$ cat config.mk
export PLATFORM = asap7
export DESIGN_NAME = mult24_scheduler
export DESIGN_NICKNAME = d
export VERILOG_FILES = /design/src/rtl/mult24_scheduler.sv
export SDC_FILE = /design/constraint.sdc
export NUM_CORES = 1
export LEC_CHECK = 0
export ABC_AREA = 0
export BUFFER_PORTS_ARGS = -buffer_cell BUFx4_ASAP7_75t_R
export CAP_MARGIN = 40
export CORE_MARGIN = 1
export CORE_UTILIZATION = 52
export CORNER = WC
export CTS_CLUSTER_DIAMETER = 10
export DETAILED_ROUTE_END_ITERATION = 8
export PLACE_DENSITY = 0.88
export SLEW_MARGIN = 0
export SYNTH_ARGS = -nofsm -noshare
export SYNTH_HDL_FRONTEND = slang
export SYNTH_SLANG_ARGS = --single-unit
$ cat constraint.sdc
# times in ps, capacitances in fF
create_clock -name CLK -period 1100 [get_ports CLK]
set_input_delay 165 -clock CLK [delete_from_list [all_inputs] [get_ports CLK]]
set_output_delay 165 -clock CLK [all_outputs]
set_load 2 [all_outputs]
$ cat src/rtl/mult24_scheduler.sv
// mult24_scheduler
//
// Round-robin front end that shares one pipelined 24x24 mantissa multiplier
// (result = product[47:23], LAT clocks from MA/MB to MR) between N
// requesters. One operand pair is accepted per cycle. The pair is registered
// onto MA/MB, and a {valid, id} tag travels alongside it so that the result
// can be returned with a one-hot owner strobe.
//
// Parameters
//   N     number of requesters (2..8)
//   LAT   multiplier latency, MA/MB inputs to MR output
//
// Ports
//   CLK    in   1      system clock, rising edge
//   RESET  in   1      asynchronous, active-high reset
//   REQ    in   N      request level per requester
//   A, B   in   N*24   operand pairs, slice i = [24*i+23:24*i]
//   ACK    out  N      one-hot grant, combinational
//   MA, MB out  24     registered operands to the multiplier
//   MR     in   25     multiplier result
//   R      out  25     registered result
//   RVLD   out  N      one-hot owner strobe for R, one cycle wide
//   BUSY   out  1      an issued operation has not yet produced RVLD
module mult24_scheduler #(
  parameter int N   = 4,
  parameter int LAT = 2
) (
  input  logic            CLK,
  input  logic            RESET,
  input  logic [N-1:0]    REQ,
  input  logic [N*24-1:0] A,
  input  logic [N*24-1:0] B,
  output logic [N-1:0]    ACK,
  output logic [23:0]     MA,
  output logic [23:0]     MB,
  input  logic [24:0]     MR,
  output logic [24:0]     R,
  output logic [N-1:0]    RVLD,
  output logic            BUSY
);

  localparam int IW = $clog2(N);
  typedef logic [IW-1:0] id_t;

  localparam logic [N-1:0] ONE = {{(N-1){1'b0}}, 1'b1};

  id_t          ptr;
  logic         grant;
  id_t          gidx;

  // Stage 0 is aligned with MA/MB; stage LAT is aligned with MR.
  logic [LAT:0] tag_vld;
  logic [LAT:0] tag_vld_nxt;
  id_t          tag_id [LAT+1];
  logic         busy_nxt;

  // Round-robin search starting one past the last granted requester.
  // NOTE: every variable assigned in always_comb gets a default first, so no
  // path leaves it unassigned and no latch is inferred.
  always_comb begin
    grant = 1'b0;
    gidx  = '0;
    for (int k = 1; k <= N; k++) begin
      if (!grant && REQ[(int'(ptr) + k) % N]) begin
        grant = 1'b1;
        gidx  = id_t'((int'(ptr) + k) % N);
      end
    end
    // No grant can be taken while reset holds the state cleared.
    if (RESET) grant = 1'b0;
  end

  assign ACK = grant ? (ONE << gidx) : '0;

  assign tag_vld_nxt = {tag_vld[LAT-1:0], grant};
  // The RVLD stage is busy next cycle exactly when the last tag is valid now.
  assign busy_nxt    = (|tag_vld_nxt) | tag_vld[LAT];

  // NOTE: sequential state uses non-blocking assignments so every register
  // samples pre-edge values regardless of statement order.
  always_ff @(posedge CLK or posedge RESET) begin
    if (RESET) begin
      ptr     <= id_t'(N - 1);
      MA      <= '0;
      MB      <= '0;
      R       <= '0;
      RVLD    <= '0;
      BUSY    <= 1'b0;
      tag_vld <= '0;
    end else begin
      tag_vld <= tag_vld_nxt;
      BUSY    <= busy_nxt;
      if (grant) begin
        ptr <= gidx;
        MA  <= A[int'(gidx)*24 +: 24];
        MB  <= B[int'(gidx)*24 +: 24];
      end
      if (tag_vld[LAT]) begin
        R    <= MR;
        RVLD <= ONE << tag_id[LAT];
      end else begin
        RVLD <= '0;
      end
    end
  end

  // NOTE: the tag ids are payload qualified by tag_vld, so they carry no
  // reset; clearing the valids is enough to discard in-flight work.
  always_ff @(posedge CLK) begin
    tag_id[0] <= gidx;
    for (int s = 1; s <= LAT; s++) begin
      tag_id[s] <= tag_id[s-1];
    end
  end

endmodule

==> flow_summary.toml, run 1 <==
[layout]
diodes = 0
fillCellCount = 723
drive_gt1_share_pct = 57.99
fin_util_pct = 78.51
final_nets = 1175
area_delta_synth_final_pct = 46.55

[synthesis]
async_flop_share_pct = 93.26
ys_warn_count = 2
synth_top_area_share_pct = 40.87
synth.most_common_cell = "AND2x2"
ys_types = 22
synth_seq_area_share_pct = 43.14
ys_ff_latch = 89
yosys.area.top_type = "DFFASRHQNx1"
synth.avg_cell_area_um2 = 0.1300
synth_area_leaders = "DFFASRHQNx1 41%, AND2x2 20%, AO221x1 9.1%, AO21x1 8.6%, OA21x2 6.8%"
ys.flop_type = "DFFASRHQNx1"
postSynthCellCount = 592
synth_area_um2 = 76.98
synthTopCellsByCount = "172 x AND2x2, 93 x INVx1, 83 x DFFASRHQNx1"

[grt]
grt.total_usage_pct = 13.13
grt_start_max_net_pins = 60
grt_pass1_vias = 6528
grt_pass1_wl_mm = 3.275
overflow = 0

[placement]
gp_congestion = 0.6130
io_buffers = 304
place_ws_ps = 280.4
dp_hpwl_mm = 1.780

[cts]
cts.clk_slew.worst_paths_ps = 45
hold_buffers = 0
clockBufferDepth = 2
cts-resized-gates = 0
cts.sinks = 89
cts_tree = "done"
cts-buffers-inserted = 9
post-cts-setup-buffer-count = 0
cts-root-buf = "BUFx4"
cts_max_level = 3
clock_latency_ps = 96

[timing]
max_freq_mhz = 1198
maxSlewViolCount = 0
hold_violations = 0
timing.final.ws_setup_ps = 265.1
finalCriticalPeriod_ps = 834.9
slew_headroom_pct = 10.60
layout_worst_path_cycle_share_pct = 75.90
worstMarginPinSlew_ps = 286.1
setup_viol = 0
hold_ws_ps = 58.01
fin_skew_ps = 7.955
tns_ps = 0
rsz0062_at_grt = "false"

[floorplanning]
rows = 44
die_h_um = 14.17
io_pins = 305
start_util_pct = 53.57
coreArea_um2 = 143.7
die_w_um = 14.17
fp.dieArea_um2 = 200.7

[detailed_routing]
drt-initial-drc-count = 205
drc = 0
vias_per_cell = 6.519
drt_wl_total_mm = 2.206
dr_total_vias = 6812
routedWlPerCell_um = 2.111
firstDrtPassIters = 6
ant_nets = 0

[pwr]
switching_share_pct = 33.99
p_leak_nw = 1313
internal_power_mw = 0.1848
p_sw_mw = 0.09583
p_per_area_nw_per_um2 = 2499
comb_power_share_pct = 51.1
ir_worst_vdd_uv = 962.5
power_frac_clock_pct = 15.5
seqPwrFrac_pct = 33.4

[worst_setup_path]
arrival_ps = 670
path_buf_inv = 2
cp_top_family = "compound AO/OA/AOI/OAI gates"
cp-start-kind = "flop"
cp_max_fo = 59
critPathKind = "flop to primary output"
cp-end-kind = "primary output"
crit_required_ps = 935
max_stage_delay_ps = 124
crit_chain = "NAND2x1, OA211x2, OA21x2, INVx4, AND2x2, BUFx4"
cpMaxStageDelayCell = "DFFASRHQNx1"

[run_status]
status = "complete, no violations"

[min_path]
hp-class = "flop to flop"

[flow_run]
maxCapViolCount = 0
-- path summary, 6_finish.rpt --
path,end,startpoint,depth (start not counted),slack [ps]
max,ACK[1],ptr[0]$_DFFE_PP1P_,6,265
min,tag_id[0][2]$_DFF_P_,tag_id[0][0]$_DFF_P_,1,58
max reg2reg,MA[20]$_DFFE_PP0P_,ptr[0]$_DFFE_PP1P_,8,342
min reg2reg,tag_id[0][2]$_DFF_P_,tag_id[0][0]$_DFF_P_,1,58
max in group asynchronous,MA[6]$_DFFE_PP0P_,RESET,3,745
min in group asynchronous,MB[11]$_DFFE_PP0P_,RESET,2,121
-- registers in the layout, summed over array words and instances (netlist names) --
register and count:
RVLD 4, tag_id 6, MA 24, ptr 2, R 25, MB 24
tag_vld 3, BUSY 1
-- power groups by stage --
stage	sequential, mW	combinational, mW	clock (mW)
floorplan	0.0951	0.0954	0
global placement	0.0958	0.142	0
detailed placement	0.0961	0.144	0
global route	0.0949	0.150	0.0467
finish	0.0941	0.144	0.0438
CTS	0.0941	0.144	0.0443
-- cells in the final DEF (no fill, tap or decap), types with 2 or more instances in the layout --
master	n
INVx1	92
AO21x1	75
AO221x1	48
OA21x2	51
BUFx4	313
NAND2x1	2
DFFASRHQNx1	83
DFFHQNx1	6
AND2x2	172
NOR2x1	4
CKINVDCx5p33	2
OR3x1	2
BUFx2	5
TIEHIx1	83
INVx3	3
AND3x1	5
-- worst reg2reg max path, stage by stage, from the launching register on --
cell	delay [ps]
DFFASRHQNx1	118
NAND2x1	27
OA211x2	56
OA21x2	106
INVx4	124
BUFx2	164
AND2x2	72
OA21x2	31
AO221x1	30
-- layer usage --
layer / up-vias / track usage [%] / wire (um)
M1: 2564 / - / -
M2: 3385 / 26.10 / 670
M3: 651 / 23.18 / 927
M4: 208 / 7.956 / 367
M5: 4 / 8.386 / 240
M6: 0 / 0 / 0
M7: - / 0 / 0
-- cell type report --
cell class / count / area (um^2) / share of cell area [%]
multi-input cells: 364 / 35.62 / 31.57
flip-flops and latches: 89 / 33.21 / 29.44
repair buffers: 310 / 31.48 / 27.90
inverters: 95 / 4.243 / 3.761
tie cells: 83 / 3.630 / 3.218
well taps: 88 / 2.566 / 2.274
clock inverters: 7 / 1.152 / 1.021
clock buffers: 9 / 0.9185 / 0.8142
-- through the flow --
| step | power (mW) | instances | instance area (um^2) |
|---|---|---|---|
| 2_1_floorplan | 0.1906 | 674 | 80.57 |
| 3_3_place_gp | 0.2374 | 1029 | 110.8 |
| 3_5_place_dp | 0.2400 | 1029 | 110.8 |
| 4_1_cts | 0.2826 | 1045 | 112.8 |
| 5_1_grt | 0.2918 | 1045 | 112.8 |
| 6_report | 0.2819 | 1045 | 112.8 |
-- cells by family (layout without fill, tap and decap cells) --
family	after synthesis	count (layout)	synth area share (%)
AO/OA/AOI/OAI	178	178	25.09
buffers and inverters	138	421	10.55
flip-flops	89	89	43.14
other	1	83	0.05682
AND/OR/NAND/NOR	186	186	21.16
Note: power is estimated with default switching activity, not from simulation.
==> run 2, diff against run 1 <==
Settings changed: CORE_UTILIZATION 52 to 43, PLACE_DENSITY 0.88 to 0.78.
Clock period 1100 ps to 730 ps, I/O delays scaled along.
==> run 2 against run 1 <==
Effect of this change:
- first-iteration DRC count down 13%
- largest cell class unchanged
- clock skew fell by 1.2 ps
- critical endpoint is now ACK[2]
- sequential power up 50%
==> flow_summary.toml, run 2 (synthesis results as in run 1) <==
[worst_setup_path]
timing.rr.end = "MA[7]$_DFFE_PP0P_"
rr_startpoint = "ptr[0]$_DFFE_PP1P_"
critical_path_depth = 6
cp-end-kind = "primary output"
crit_chain = "NAND2x1, OA211x2, OA21x2, BUFx6f, AND3x1, BUFx4"
cpMaxStageDelayCell = "DFFASRHQNx1"
cp-start-kind = "flop"
max_stage_delay_ps = 125
path_buf_inv = 2
crit_required_ps = 621
cp_max_fo = 98
cp_top_family = "flip-flops"
r2r_cells = 8
critPathKind = "flop to primary output"
arrival_ps = 527
r2r_slack_ps = 192

[detailed_routing]
firstDrtPassIters = 4
ant_nets = 0
routedWlPerCell_um = 1.993
drt-initial-drc-count = 178
drt-m2-wl_um = 707
wl_m4_um = 334
wl_m3_um = 865
drc = 0
drt_wl_total_mm = 2.111
dr_total_vias = 6529
vias_per_cell = 6.165

[layout]
layout_commonest_cell = "BUFx4"
top_register = "R"
fin_area_um2 = 113.3
final_cells = 1059
diodes = 0
largest_reg_flops = 25
fillCellCount = 1002
fin_util_pct = 64.18
area_delta_synth_final_pct = 47.12
drive_gt1_share_pct = 58.17
final_cell_mix = "313 x BUFx4, 172 x AND2x2, 92 x INVx1"
final_nets = 1179
top_regs = "R: 25 flops, MA: 24 flops, MB: 24 flops"

[floorplanning]
start_util_pct = 43.63
die_w_um = 15.38
die_h_um = 15.38
io_pins = 305
rows = 49
fp.dieArea_um2 = 236.5
coreArea_um2 = 176.5

[placement]
gp_congestion = 0.5678
dp_cells = 1043
dpl_cell_area_um2 = 111.5
dp_hpwl_mm = 1.653
place_ws_ps = 170.2
io_buffers = 304

[pwr]
ir_worst_vdd_uv = 1176
internal_power_mw = 0.2780
p_leak_nw = 1320
seqPwrFrac_pct = 33.5
comb_power_share_pct = 51.2
p_per_area_nw_per_um2 = 3719
switching_share_pct = 33.69
power_frac_clock_pct = 15.3
p_sw_mw = 0.1419
fin_total_pwr_mw = 0.4212

[timing]
tns_ps = 0
setup_viol = 0
rsz0062_at_grt = "false"
maxSlewViolCount = 0
max_freq_mhz = 1570
finalCriticalPeriod_ps = 636.8
fin_skew_ps = 6.789
hold_violations = 0
worstMarginPinSlew_ps = 250.6
timing.final.ws_setup_ps = 93.23
hold_ws_ps = 46.55
layout_worst_path_cycle_share_pct = 87.23
slew_headroom_pct = 21.68

[run_status]
status = "complete, no violations"

[cts]
cts_tree = "done"
hold_buffers = 0
clockBufferDepth = 2
cts-root-buf = "BUFx4"
cts_max_level = 3
cts-resized-gates = 0
cts.sinks = 89
post-cts-setup-buffer-count = 0
cts-buffers-inserted = 9
cts.clk_slew.worst_paths_ps = 44
clock_latency_ps = 96

[grt]
grt_pass1_wl_mm = 3.231
grt_start_max_net_pins = 99
grt.total_usage_pct = 11.03
overflow = 0
grt_pass1_vias = 6390

[min_path]
hold_start = "MR[3]"
hold_path_end = "R[3]$_DFFE_PP0P_"
hold_depth = 2
hp-class = "primary input to flop"

[flow_run]
maxCapViolCount = 0
run 2: changes by cell type in the layout (fill, tap and decap cells not counted):
| cell | previous run | this run |
|---|---|---|
| BUFx2 | 5 | 6 |
| BUFx3 | 1 | 2 |
| BUFx5 | 0 | 1 |
| CKINVDCx5p33 | 2 | 1 |
| BUFx6f | 0 | 1 |
| INVx5 | 1 | 2 |
| INVx4 | 1 | 2 |
| INVx8 | 1 | 0 |
run 2: power groups by stage:
| stage | registers (mW) | logic [mW] | clock network, mW |
|---|---|---|---|
| 2_1_floorplan | 0.143 | 0.144 | 0 |
| 3_3_place_gp | 0.144 | 0.216 | 0 |
| 3_5_place_dp | 0.144 | 0.216 | 0 |
| 4_1_cts | 0.141 | 0.217 | 0.0654 |
| 5_1_grt | 0.142 | 0.226 | 0.0690 |
| 6_report | 0.141 | 0.216 | 0.0643 |
run 2: area by class of cell:
cell class                 instances  area, um^2  share of cell area (%)
clock buffer                       9      0.9185                  0.8110
clock inverter                     7      0.8602                  0.7595
inverter                          95       4.257                   3.759
multi-input combinational        364       35.62                   31.45
sequential                        89       33.21                   29.33
tap                               98       2.858                   2.523
tie                               83       3.630                   3.205
timing repair buffer             314       31.90                   28.17
run 2: worst reg2reg max path: cells and delay by family, from the launching register on:
kind,cells,stage delay (ps)
AO/OA/AOI/OAI,4,163
flip-flops,1,119
buffers and inverters,2,150
AND/OR/NAND/NOR,2,76
run 2: routing by layer:
layer	vias up	share of wire [%]	global-route usage, %
M1	2572	-	-
M2	3305	33	22.65
M3	479	41	18.71
M4	173	16	7.548
M5	0	9.6	6.306
M6	0	0	0
M7	-	0	0
run 2: worst max path at each step:
stage | slack [ps] | from | to
2_1_floorplan | 111 | RESET | ptr[0]$_DFFE_PP1P_
3_3_place_gp | 171 | REQ[1] | ACK[2]
3_5_place_dp | 170 | REQ[1] | ACK[2]
4_1_cts | 79 | ptr[0]$_DFFE_PP1P_ | ACK[2]
5_1_grt | 57 | ptr[0]$_DFFE_PP1P_ | ACK[2]
6_report | 93 | ptr[0]$_DFFE_PP1P_ | ACK[2]
